$ cat config.mk
export PLATFORM = asap7
export DESIGN_NAME = uart_tx_fifo
export DESIGN_NICKNAME = d
export VERILOG_FILES = /design/src/rtl/uart_tx_fifo.sv
export SDC_FILE = /design/constraint.sdc
export NUM_CORES = 1
export LEC_CHECK = 0
export ABC_CLOCK_PERIOD_IN_PS = 350
export BUFFER_PORTS_ARGS = -buffer_cell BUFx2_ASAP7_75t_R
export CELL_PAD_IN_SITES_DETAIL_PLACEMENT = 1
export CELL_PAD_IN_SITES_GLOBAL_PLACEMENT = 2
export CORE_MARGIN = 1
export CORE_UTILIZATION = 41
export CORNER = TC
export DETAILED_ROUTE_END_ITERATION = 10
export PLACE_DENSITY = 0.85
export SYNTH_ARGS = -nofsm -noshare
export SYNTH_HDL_FRONTEND = slang
export SYNTH_SLANG_ARGS = --single-unit
$ cat constraint.sdc
# times in ps, capacitances in fF
create_clock -name clk -period 350 [get_ports clk]
set_input_delay 35 -clock clk [delete_from_list [all_inputs] [get_ports clk]]
set_output_delay 35 -clock clk [all_outputs]
set_load 2 [all_outputs]
$ cat src/rtl/uart_tx_fifo.sv
// uart_tx_fifo
//
// First-word-fall-through byte FIFO between the host write port and the UART
// transmitter's valid/ready input. The host pushes one word per cycle with
// wr_en and watches full/almost_full. The transmitter sees the head word on
// tx_data with tx_valid and pops it with tx_ready.
//
// Ports:
//   clk           system clock, rising edge
//   reset         asynchronous, active-high reset
//   wr_data       host write data
//   wr_en         host write strobe, one word per cycle
//   full          occupancy == DEPTH
//   almost_full   occupancy >= ALMOST_FULL_LEVEL
//   overflow      sticky: a write was dropped because the FIFO was full
//   overflow_clr  synchronous clear for overflow (a new drop wins)
//   tx_data       head-of-FIFO word, 0 when empty
//   tx_valid      FIFO non-empty
//   tx_ready      consumer accepts tx_data this cycle
//   empty         occupancy == 0
//   level         registered occupancy 0..DEPTH (only with UART_TX_FIFO_LEVEL_EN)
//
// Build option: define UART_TX_FIFO_LEVEL_EN to add the level output and the
// occupancy register that drives it. Without it, all status flags come from
// the pointer difference.
//
// DEPTH must be a power of two and at least 2; ALMOST_FULL_LEVEL in 1..DEPTH.

module uart_tx_fifo #(
    parameter int unsigned DATA_WIDTH        = 8,
    parameter int unsigned DEPTH             = 16,
    parameter int unsigned ALMOST_FULL_LEVEL = 12
) (
    input  logic                  clk,
    input  logic                  reset,
    input  logic [DATA_WIDTH-1:0] wr_data,
    input  logic                  wr_en,
    output logic                  full,
    output logic                  almost_full,
    output logic                  overflow,
    input  logic                  overflow_clr,
    output logic [DATA_WIDTH-1:0] tx_data,
    output logic                  tx_valid,
    input  logic                  tx_ready,
    output logic                  empty
`ifdef UART_TX_FIFO_LEVEL_EN
    ,
    output logic [$clog2(DEPTH):0] level
`endif
);

    localparam int unsigned AW = $clog2(DEPTH);
    localparam int unsigned PW = AW + 1;

    localparam logic [PW-1:0] PTR_ONE = PW'(1);
    localparam logic [PW-1:0] AF_LVL  = PW'(ALMOST_FULL_LEVEL);

    // Storage is never reset; only the pointers define what is valid.
    logic [DATA_WIDTH-1:0] mem [DEPTH];

    // Pointers carry one extra wrap bit so full and empty are distinguishable.
    logic [PW-1:0] wr_ptr_q, wr_ptr_d;
    logic [PW-1:0] rd_ptr_q, rd_ptr_d;
    logic          overflow_q, overflow_d;

    logic [AW-1:0] wr_idx;
    logic [AW-1:0] rd_idx;
    logic          wr_accept;
    logic          rd_accept;

    assign wr_idx = wr_ptr_q[AW-1:0];
    assign rd_idx = rd_ptr_q[AW-1:0];

    // ------------------------------------------------------------------
    // Status flags: functions of registered state only
    // ------------------------------------------------------------------
`ifdef UART_TX_FIFO_LEVEL_EN
    localparam logic [PW-1:0] DEPTH_P = PW'(DEPTH);

    logic [PW-1:0] count_q, count_d;

    always_comb begin
        full        = (count_q == DEPTH_P);
        empty       = (count_q == '0);
        almost_full = (count_q >= AF_LVL);
    end

    assign level = count_q;
`else
    logic [PW-1:0] occupancy;

    // Modular difference is exact because pointers wrap at 2*DEPTH.
    assign occupancy = wr_ptr_q - rd_ptr_q;

    always_comb begin
        full        = (wr_idx == rd_idx) && (wr_ptr_q[AW] != rd_ptr_q[AW]);
        empty       = (wr_ptr_q == rd_ptr_q);
        almost_full = (occupancy >= AF_LVL);
    end
`endif

    assign tx_valid = ~empty;
    assign overflow = overflow_q;

    // Fall-through head word; forced to 0 so stale storage never shows.
    always_comb begin
        tx_data = '0;
        if (!empty) begin
            tx_data = mem[rd_idx];
        end
    end

    // ------------------------------------------------------------------
    // Handshakes and next state
    // ------------------------------------------------------------------
    // full is pre-edge state, so a write into a full FIFO is dropped even if
    // a read frees a slot on the same edge.
    assign wr_accept = wr_en & ~full;
    assign rd_accept = tx_valid & tx_ready;

    always_comb begin
        wr_ptr_d = wr_ptr_q;
        rd_ptr_d = rd_ptr_q;
        if (wr_accept) begin
            wr_ptr_d = wr_ptr_q + PTR_ONE;
        end
        if (rd_accept) begin
            rd_ptr_d = rd_ptr_q + PTR_ONE;
        end
    end

    // A drop in the same cycle as a clear keeps the flag set.
    always_comb begin
        overflow_d = overflow_q;
        if (wr_en && full) begin
            overflow_d = 1'b1;
        end else if (overflow_clr) begin
            overflow_d = 1'b0;
        end
    end

`ifdef UART_TX_FIFO_LEVEL_EN
    always_comb begin
        count_d = count_q;
        unique case ({wr_accept, rd_accept})
            2'b10:   count_d = count_q + PTR_ONE;
            2'b01:   count_d = count_q - PTR_ONE;
            default: count_d = count_q;
        endcase
    end
`endif

    // ------------------------------------------------------------------
    // State registers
    // ------------------------------------------------------------------
    always_ff @(posedge clk or posedge reset) begin
        if (reset) begin
            wr_ptr_q   <= '0;
            rd_ptr_q   <= '0;
            overflow_q <= 1'b0;
        end else begin
            wr_ptr_q   <= wr_ptr_d;
            rd_ptr_q   <= rd_ptr_d;
            overflow_q <= overflow_d;
        end
    end

`ifdef UART_TX_FIFO_LEVEL_EN
    always_ff @(posedge clk or posedge reset) begin
        if (reset) begin
            count_q <= '0;
        end else begin
            count_q <= count_d;
        end
    end
`endif

    always_ff @(posedge clk) begin
        if (wr_accept) begin
            mem[wr_idx] <= wr_data;
        end
    end

endmodule

==> results_dict.tcl, run 1 <==
set metrics [dict create \
    place.gp.congestion 0.5671 \
    utilization_pct 48.88 \
    clk_pin_slew_worst_paths_ps 16 \
    grt_pass1_wl_mm 3.828 \
    mostFrequentLayoutCells "DFFHQNx1 (128), AO21x1 (120), INVx1 (90)" \
    diodes 0 \
    holdCritStartpoint "wr_data[3]" \
    drc 0 \
    max_freq_mhz 2468 \
    wl_m4_um 292 \
    critPathLaunchType "register" \
    hold_path_class "input pin to register" \
    avgSynthCellArea_um2 0.1257 \
    hold_path_end "mem[14][3]$_DFFE_PP_" \
    yosysUniqueCellTypes 32 \
    firstDrtPassIters 4 \
    min_path_cells 2 \
    rr_startpoint "rd_ptr_q[0]$_DFFE_PP0P_" \
    netlist_area_um2 100.5 \
    routed_wl_mm 2.831 \
    wl_m3_mm 1.415 \
    routedWlPerCell_um 2.842 \
    ff2ff_path_depth 11 \
    status "finished with violations" \
    critPathKind "register to primary output" \
    final-hold-violation-count 0 \
    skew_ps 5.269 \
    die_area_um2 311.8 \
    maxSlewViolCount 0 \
    numCtsBuffers 17 \
    period_needed_ps 405.2 \
    rsz0062_at_grt "true" \
    syn_inst 800 \
    setup_slack_ps -55.16 \
    track_usage_pct 10.12 \
    setup_viol 103 \
    cts-root-buf "BUFx4" \
    violations "setup timing" \
    htree_levels 4 \
    cts.sink_count 139 \
    cp.arrival_ps 370 \
    start_util_pct 41.86 \
    r2r-end "mem[8][5]$_DFFE_PP_" \
    ys_seq_area_share_pct 41.28 \
    drtIter0Drc 153 \
    ys_ff_latch 139 \
    place_area_um2 103.8 \
    tns_ps -1758 \
    layout_commonest_cell "DFFHQNx1" \
    total_power_mw 3.228 \
    grt_max_degree 39 \
    cap_viol_max_count 0 \
    final_layout_size_suffix_gt1_share_pct 33.45 \
    antenna_left 0 \
    critPathRequiredTime_ps 315 \
    slew_headroom_pct 62.68 \
    wl_m2_mm 1.082 \
    ys_warn_count 1 \
    layout.nets 883 \
    io_buffers 25 \
    rrSetupSlack_ps -26 \
    areaGrowthSynthToFinish_pct 16.78 \
    postLayoutCellArea_um2 117.4 \
    worst_pin_slew_ps 119.4 \
    clockBufferDepth 2 \
    endpoint_kind "primary output" \
    coreArea_um2 240.2 \
    whs_ps 2.882 \
    clk_latency_ps 85 \
    cts_tree "built" \
    vias_per_cell 7.779 \
    grt_overflow 0 \
    post-dp-hpwl_mm 1.627 \
    vdd_drop_max_mv 9.557 \
    cp_max_fo 20 \
    die_w_um 17.66 \
    p_leak_nw 102.4 \
    fp-row-count 57 \
    die_height_um 17.66 \
    fin_crit_sh_pct 115.8 \
    io_pins 26 \
    grt_pass1_vias 6962 \
    via_count 7748 \
    cellPowerDensity_nw_per_um2 27490 \
]
[registers in the layout, summed over array words and instances (netlist names)]
| name | flops |
|---|---|
| wr_ptr_q | 5 |
| mem | 128 |
| overflow | 1 |
| rd_ptr_q | 5 |
[area by class of cell]
class	instances	area [um^2]
fillers	1545	122.8
multi-input cells	515	51.86
flip-flops and latches	139	41.49
repair buffers	92	10.35
clock buffers	23	4.884
inverters	93	4.155
well taps	114	3.324
clock inverters	9	0.8456
tie cells	11	0.4811
[synth_stat cells]
library cell    n  share of area, %
AND5x1          2              0.23
AO21x2          5              0.51
DFFHQNx1      128                37
NAND2x2         6              0.87
DFFASRHQNx1    11               4.1
AND2x6          1              0.17
OA31x2          1              0.22
OA21x2         46               4.7
AO21x1        120                10
TIEHIx1         1             0.044
OR4x1          17               1.7
OA211x2        57               6.6
BUFx4f          1              0.12
NAND2x1        78               6.8
BUFx3           4              0.35
OR5x2           1              0.13
AND3x1         61               5.3
AND4x1          4              0.41
AND5x2          3              0.87
OR2x2           2              0.17
XNOR2x2        10               1.6
INVx1          93               4.0
AOI21x1         3              0.35
AO22x1          1              0.13
XOR2x1          1              0.17
NOR2x1         71               6.2
BUFx6f          9               1.3
FAx1            1              0.20
XOR2x2          5              0.80
AND2x2         10              0.87
BUFx2          45               3.3
OR3x1           2              0.17
[logic make-up (layout without fill, tap and decap cells)]
group | Yosys count | count (layout) | synth area share (%)
xor gates and xnor gates | 16 | 16 | 2.567
and+or+nand+nor | 258 | 265 | 23.90
DFF | 139 | 139 | 41.28
other | 1 | 11 | 0.04351
buffers and inverters | 152 | 217 | 9.079
adders and majority gates | 1 | 1 | 0.2030
AOI/OAI and AO/OA | 233 | 233 | 22.93
[power by group]
| part | leakage [nW] | switching, mW | internal [mW] | total (mW) |
|---|---|---|---|---|
| sequential | 31.3 | 0.162 | 0.898 | 1.06 |
| clock | 8.37 | 0.208 | 0.304 | 0.513 |
| combinational | 62.8 | 0.777 | 0.878 | 1.65 |
| total | 102 | 1.15 | 2.08 | 3.23 |
[layer usage]
layer / track usage, % / part of all wire, % / vias up
M2: 23.61 / 38 / 4417
M5: 1.858 / 1.4 / 0
M6: 0 / 0 / 0
M4: 2.585 / 10 / 39
M7: 0 / 0 / -
M3: 21.06 / 50 / 480
M1: - / - / 2812
[how the worst max path moves through the flow]
stage	start	endpoint	cells past startpoint
global route	rd_ptr_q[0]$_DFFE_PP0P_	tx_data[4]	8
CTS	rd_ptr_q[0]$_DFFE_PP0P_	tx_data[4]	8
detailed placement	rd_ptr_q[0]$_DFFE_PP0P_	mem[10][3]$_DFFE_PP_	6
global placement	rd_ptr_q[0]$_DFFE_PP0P_	mem[10][3]$_DFFE_PP_	6
floorplan	wr_ptr_q[3]$_DFFE_PP0P_	mem[10][3]$_DFFE_PP_	8
finish	rd_ptr_q[0]$_DFFE_PP0P_	tx_data[2]	7
[timing repair]
action,in CTS,in global routing
cloned,5,14
endpoints found under the setup margin,12,125
gates resized for setup,42,44
hold endpoints to repair,14,0
pin swaps,28,37
setup buffers,15,7
hold buffers,7,0
[critical path, cell delays in order, from the launching register on]
cell and delay, ps:
DFFASRHQNx1 72, INVx1 26, BUFx5 41, NAND2x1 13, OA211x2 41, OR4x1 38, OA21x2 26, BUFx2 22
[metrics by stage]
step / worst slack (ps) / cells
floorplan: 19.61 / 810
global placement: 23.54 / 916
detailed placement: 20.05 / 916
CTS: -47.76 / 975
global route: -61.96 / 996
finish: -55.16 / 996
Note: power is estimated with default switching activity, not from simulation.
==> run 2, diff against run 1 <==
--- a/config.mk
+++ b/config.mk
@@ -12,8 +12,10 @@
 export CORE_MARGIN = 1
 export CORE_UTILIZATION = 41
 export CORNER = TC
+export CTS_BUF_LIST = BUFx16f_ASAP7_75t_R
 export DETAILED_ROUTE_END_ITERATION = 10
 export PLACE_DENSITY = 0.85
+export SETUP_SLACK_MARGIN = 2.0
 export SYNTH_ARGS = -nofsm -noshare
 export SYNTH_HDL_FRONTEND = slang
 export SYNTH_SLANG_ARGS = --single-unit
==> run 2 against run 1 <==
The run still ends with setup timing unresolved. Cell count fell by 0.40%. Via count shrank 1.1%. Non-clock buffer count is 3 lower. Flip-flop and latch count unchanged. Critical path depth grew 1. Clock-buffer cell count decreased by 4. Fmax increased by 7.2%. Utilization rose by 0.42 points. Die area is the same. Routed wire length fell by 1.8%. Sequential share of layout area shrank 0.30 points. Register-to-register slack better by 4 ps. Critical endpoint is now tx_data[0]. Largest cell class unchanged. Largest power group unchanged.
==> results_dict.tcl, run 2 (same netlist as run 1, synthesis figures left out) <==
set metrics [dict create \
    cts_tree "built" \
    firstDrtPassIters 4 \
    critPathKind "register to primary output" \
    slew_headroom_pct 67.65 \
    critPathRequiredTime_ps 315 \
    top_regs "mem (128), rd_ptr_q (5), wr_ptr_q (5)" \
    numCtsBuffers 17 \
    cp-startpoint "rd_ptr_q[0]$_DFFE_PP0P_" \
    wl_m4_um 272 \
    drtIter0Drc 201 \
    p_comb_share_pct 49.5 \
    largest_reg_flops 128 \
    maxSlewViolCount 0 \
    routed_wl_mm 2.780 \
    max_stage_delay_ps 68 \
    areaGrowthSynthToFinish_pct 17.78 \
    final_layout_size_suffix_gt1_share_pct 33.49 \
    grt_overflow 0 \
    antenna_left 0 \
    rsz0062_at_grt "true" \
    layout_commonest_cell "DFFHQNx1" \
    path_buf_inv 3 \
    cp_max_fo 8 \
    hold_path_class "input pin to register" \
    coreArea_um2 240.2 \
    die_height_um 17.66 \
    routedWlPerCell_um 2.802 \
    clockBufferDepth 2 \
    status "finished with violations" \
    die_area_um2 311.8 \
    max_freq_mhz 2646 \
    grt_pass1_wl_mm 3.807 \
    clk_pin_slew_worst_paths_ps 12 \
    diodes 0 \
    track_usage_pct 10.07 \
    via_count 7662 \
    cp_slowest_cell "DFFASRHQNx1" \
    seq_power_share_pct 31.9 \
    cap_viol_max_count 0 \
    violations "setup timing" \
    cts-root-buf "BUFx16f" \
    crit_chain "BUFx6f > BUFx10 > NAND2x1 > OA211x2 > OA21x2 > OR4x1 > AND3x1 > BUFx3" \
    io_buffers 25 \
    clk_latency_ps 59 \
    rr_startpoint "rd_ptr_q[0]$_DFFE_PP0P_" \
    wl_m3_mm 1.404 \
    worst_pin_slew_ps 103.5 \
    io_pins 26 \
    utilization_pct 49.30 \
    crit_family "buffers and inverters" \
    htree_levels 4 \
    fp-row-count 57 \
    endpoint_kind "primary output" \
    place.gp.congestion 0.5671 \
    max_flop_register "mem" \
    cts.sink_count 139 \
    p_leak_nw 104.4 \
    pwr-share-clk_pct 18.5 \
    cp.arrival_ps 343 \
    switching_share_pct 35.09 \
    preCtsSetupSlack_ps 20.05 \
    setup_viol 115 \
    final-hold-violation-count 0 \
    power_switching_mw 1.172 \
    grt_pass1_vias 6910 \
    mostFrequentLayoutCells "DFFHQNx1 (128), AO21x1 (120), INVx1 (89)" \
    drc 0 \
    critPathLaunchType "register" \
    vdd_drop_max_mv 11.03 \
    wl_m2_mm 1.061 \
    p_int_mw 2.167 \
    grt_max_degree 39 \
    vias_per_cell 7.724 \
    period_needed_ps 377.9 \
    die_w_um 17.66 \
    start_util_pct 41.86 \
    skew_ps 6.347 \
    setup_slack_ps -27.94 \
    holdCritStartpoint "tx_ready" \
    fin_crit_sh_pct 108.0 \
    cellPowerDensity_nw_per_um2 28200 \
    tns_ps -1089 \
    post-dp-hpwl_mm 1.627 \
    layout.nets 879 \
]
==> run 2: cell count changes in the layout (fill, tap and decap cells not counted), moves of 2 or more <==
cell	delta
BUFx16f	+19
BUFx10	-17
BUFx2	-7
BUFx3	+4
INVx2	+4
AND2x4	-2
BUFx24	-2
NOR2x1	-2
NOR2x2	+2
==> run 2: power groups by stage <==
stage,combinational (mW),clock [mW],sequential (mW)
after global routing,1.71,0.636,1.08
after global placement,1.41,0,1.07
after CTS,1.56,0.620,1.06
after floorplan,1.21,0,1.05
after detailed placement,1.43,0,1.07
final,1.65,0.618,1.07
==> run 2: final timing paths <==
path,to,slack [ps],depth (start not counted)
max in group asynchronous,rd_ptr_q[3]$_DFFE_PP0P_,307,3
hold / removal,rd_ptr_q[0]$_DFFE_PP0P_,6,3
setup reg to reg,mem[7][1]$_DFFE_PP_,-21,10
min in group asynchronous,rd_ptr_q[2]$_DFFE_PP0P_,15,3
setup / recovery,tx_data[0],-28,8
hold reg to reg,mem[8][3]$_DFFE_PP_,57,1
==> run 2: metrics by stage <==
stage	hold slack, ps	cell area, um^2	power [mW]	cells
5_1_grt	4.470	118.4	3.425	992
4_1_cts	0.2528	114.5	3.238	969
3_5_place_dp	57.66	103.8	2.499	916
3_3_place_gp	55.23	103.8	2.474	916
2_1_floorplan	36.60	101.0	2.267	810
6_report	6.322	118.4	3.340	992
==> run 2: metal layers <==
metal | GRT usage (%) | part of all wire (%)
M2 | 23.72 | 38
M3 | 20.66 | 51
M4 | 2.585 | 9.8
M5 | 1.924 | 1.5
M6 | 0 | 0
M7 | 0 | 0
==> run 2: cell type report <==
cell class                      instances  area, um^2
Tie cell                               11      0.4811
Clock inverter                         13       1.079
Sequential cell                       139       41.49
Tap cell                              114       3.324
Multi-Input combinational cell        514       51.66
Timing Repair Buffer                   89       10.10
Clock buffer                           19       6.094
Fill cell                            1530       121.8
Inverter                               93       4.170
==> run 2: worst register-to-register path: stages, from the launching register on <==
cell and delay [ps]:
DFFASRHQNx1 70, BUFx6f 32, BUFx3 22, XOR2x2 29, OR5x2 64, BUFx6f 26, BUFx12f 21, AND4x2 32
BUFx6f 28, NOR2x1 14, AO21x1 17
==> run 2: repair_timing <==
item	CTS	global route
hold buffers	2	0
hold endpoints to repair	12	0
resized for setup	43	39
pin swaps	30	35
endpoints found under the setup margin	11	106
cloned	5	11
setup buffers	14	12
==> run 3, diff against run 2 <==
--- a/config.mk
+++ b/config.mk
@@ -10,11 +10,11 @@
 export CELL_PAD_IN_SITES_DETAIL_PLACEMENT = 1
 export CELL_PAD_IN_SITES_GLOBAL_PLACEMENT = 2
 export CORE_MARGIN = 1
-export CORE_UTILIZATION = 41
+export CORE_UTILIZATION = 42
 export CORNER = TC
-export CTS_BUF_LIST = BUFx16f_ASAP7_75t_R
+export CTS_BUF_LIST = BUFx8_ASAP7_75t_R
 export DETAILED_ROUTE_END_ITERATION = 10
-export PLACE_DENSITY = 0.85
+export PLACE_DENSITY = 0.87
 export SETUP_SLACK_MARGIN = 2.0
 export SYNTH_ARGS = -nofsm -noshare
 export SYNTH_HDL_FRONTEND = slang
==> run 3 against run 2 <==
The run still ends with setup timing unresolved. Sequential share of layout area up 1.8 points. Cell count down 1.6%. Global-route usage is 0.61 points lower. Total power decreased by 9.5%. Utilization fell by 1.9 points. Final area fell by 4.8%. Flip-flop and latch count unchanged. Fmax fell by 3.8%. Via count down 5.3%. Combinational power down 4%. First-iteration DRC count is 1.0% higher. Non-clock buffer count fell by 11. Critical endpoint is now tx_data[4].
==> results_dict.tcl, run 3 (same netlist as run 1, synthesis figures left out) <==
set metrics [dict create \
    ff2ff_path_depth 10 \
    path_buf_inv 4 \
    crit_chain "BUFx3 > INVx2 > BUFx12f > OA211x2 > AO21x1 > OA21x2 > AND3x1 > BUFx2" \
    top_regs "mem (128), rd_ptr_q (5), wr_ptr_q (5)" \
    die_w_um 17.47 \
    final_layout_size_suffix_gt1_share_pct 31.21 \
    status "finished with violations" \
    violations "setup timing" \
    path_depth 8 \
    cap_viol_max_count 0 \
    slew_headroom_pct 68.96 \
    place.gp.congestion 0.5827 \
    grt_pass1_wl_mm 3.582 \
    pwr-share-clk_pct 12.7 \
    period_needed_ps 393.0 \
    rsz0062_at_grt "true" \
    post-dp-hpwl_mm 1.564 \
    worst_pin_slew_ps 99.33 \
    io_pins 26 \
    r2r-end "mem[7][1]$_DFFE_PP_" \
    routed_wl_mm 2.469 \
    mostFrequentLayoutCells "DFFHQNx1 (128), AO21x1 (120), INVx1 (88)" \
    grt_pass1_vias 6700 \
    wl_m2_um 925 \
    cp.arrival_ps 358 \
    clockBufferDepth 2 \
    largest_reg_flops 128 \
    p_int_mw 1.946 \
    rrSetupSlack_ps 2 \
    cts_tree "built" \
    vias_per_cell 7.431 \
    layout_commonest_cell "DFFHQNx1" \
    layout.nets 863 \
    via_count 7253 \
    rr_startpoint "rd_ptr_q[3]$_DFFE_PP0P_" \
    final-hold-violation-count 0 \
    crit_family "compound AO/OA/AOI/OAI gates" \
    maxSlewViolCount 0 \
    grt_max_degree 45 \
    cp_max_fo 26 \
    start_util_pct 42.30 \
    max_stage_delay_ps 61 \
    p_leak_nw 93.47 \
    cp-startpoint "rd_ptr_q[0]$_DFFE_PP0P_" \
    endpoint_kind "primary output" \
    drtIter0Drc 203 \
    die_height_um 17.47 \
    p_comb_share_pct 52.6 \
    endpoint "tx_data[4]" \
    critPathKind "register to primary output" \
    clk_latency_ps 63 \
    max_flop_register "mem" \
    drc 0 \
    power_switching_mw 1.076 \
    setup_viol 11 \
    cp_slowest_cell "DFFASRHQNx1" \
    firstDrtPassIters 4 \
    max_freq_mhz 2545 \
    wl_m4_um 199 \
    clk_pin_slew_worst_paths_ps 16 \
    fp-row-count 57 \
    numCtsBuffers 17 \
    coreArea_um2 237.7 \
    vdd_drop_max_mv 9.351 \
    cts.sink_count 139 \
    die_area_um2 305.2 \
    wl_m3_mm 1.302 \
    grt_overflow 0 \
    routedWlPerCell_um 2.530 \
    preCtsSetupSlack_ps 11.25 \
    critPathLaunchType "register" \
    hold_path_class "input pin to asynchronous set/reset pin" \
    cts-root-buf "BUFx8" \
    areaGrowthSynthToFinish_pct 12.08 \
    htree_levels 4 \
    critPathRequiredTime_ps 315 \
    io_buffers 25 \
    cellPowerDensity_nw_per_um2 26820 \
    track_usage_pct 9.462 \
    setup_slack_ps -42.97 \
    utilization_pct 47.41 \
    fin_crit_sh_pct 112.3 \
    diodes 0 \
    switching_share_pct 35.60 \
    antenna_left 0 \
    seq_power_share_pct 34.8 \
    skew_ps 3.600 \
]
-- run 3: cell count changes in the layout (fill, tap and decap cells not counted), sizes merged --
| cell | delta |
|---|---|
| BUF | -11 |
| AND2 | -2 |
| AND5 | -3 |
-- run 3: area by class of cell --
cell class,instances,area (um^2)
Fill cell,1558,125.0
Clock buffer,19,3.324
Inverter,93,4.214
Tap cell,114,3.324
Tie cell,11,0.4811
Multi-Input combinational cell,509,50.42
Timing Repair Buffer,78,8.486
Sequential cell,139,41.49
Clock inverter,13,0.9331
-- run 3: worst register-to-register path, stage delays in order, from the launching register on --
cell and delay (ps):
DFFASRHQNx1 64, BUFx3 25, BUFx6f 17, XOR2x2 28
OR5x2 58, BUFx6f 28, BUFx3 24, AND4x1 19
BUFx3 32, NOR2x1 23, AO21x1 18
-- run 3: timing repair --
item | CTS | global route
hold buffers | 3 | 0
setup buffers | 11 | 8
pin swaps | 2 | 16
endpoints found under the hold margin | 13 | 0
cloned | 3 | 5
endpoints found under the setup margin | 11 | 13
resized for setup | 29 | 37
-- run 3: how the worst min path moves through the flow --
stage / start / endpoint / slack, ps / cells past startpoint
3_3_place_gp: mem[8][3]$_DFFE_PP_ / mem[8][3]$_DFFE_PP_ / 56 / 1
3_5_place_dp: mem[5][3]$_DFFE_PP_ / mem[5][3]$_DFFE_PP_ / 56 / 1
2_1_floorplan: reset / overflow$_DFFE_PP0P_ / 37 / 1
5_1_grt: reset / overflow$_DFFE_PP0P_ / 7 / 3
4_1_cts: reset / rd_ptr_q[1]$_DFFE_PP0P_ / 6 / 3
6_report: reset / overflow$_DFFE_PP0P_ / 8 / 3
-- run 3: routing by layer --
| metal | global-route usage [%] | vias up | share of wire [%] |
|---|---|---|---|
| M1 | - | 2757 | - |
| M2 | 20.79 | 4070 | 37 |
| M3 | 20.29 | 377 | 53 |
| M4 | 2.563 | 47 | 8.1 |
| M5 | 2.199 | 2 | 1.7 |
| M6 | 0 | 0 | 0 |
| M7 | 0 | - | 0 |
-- run 3: through the flow --
stage | power, mW | instance area, um^2 | std cells | setup TNS (ps) | hold WS, ps
6_report | 3.022 | 112.7 | 976 | -366.4 | 7.972
4_1_cts | 2.933 | 110.2 | 963 | -183.6 | 6.155
3_5_place_dp | 2.481 | 103.5 | 914 | 0 | 56.02
3_3_place_gp | 2.458 | 103.5 | 914 | 0 | 55.88
2_1_floorplan | 2.267 | 101.0 | 810 | 0 | 36.60
5_1_grt | 3.118 | 112.7 | 976 | -409.8 | 7.476
-- run 3: power by group through the flow --
| stage | clock network (mW) | registers [mW] | logic (mW) |
|---|---|---|---|
| floorplan | 0 | 1.05 | 1.21 |
| global placement | 0 | 1.06 | 1.39 |
| detailed placement | 0 | 1.07 | 1.41 |
| CTS | 0.383 | 1.05 | 1.50 |
| global route | 0.398 | 1.07 | 1.65 |
| finish | 0.383 | 1.05 | 1.59 |
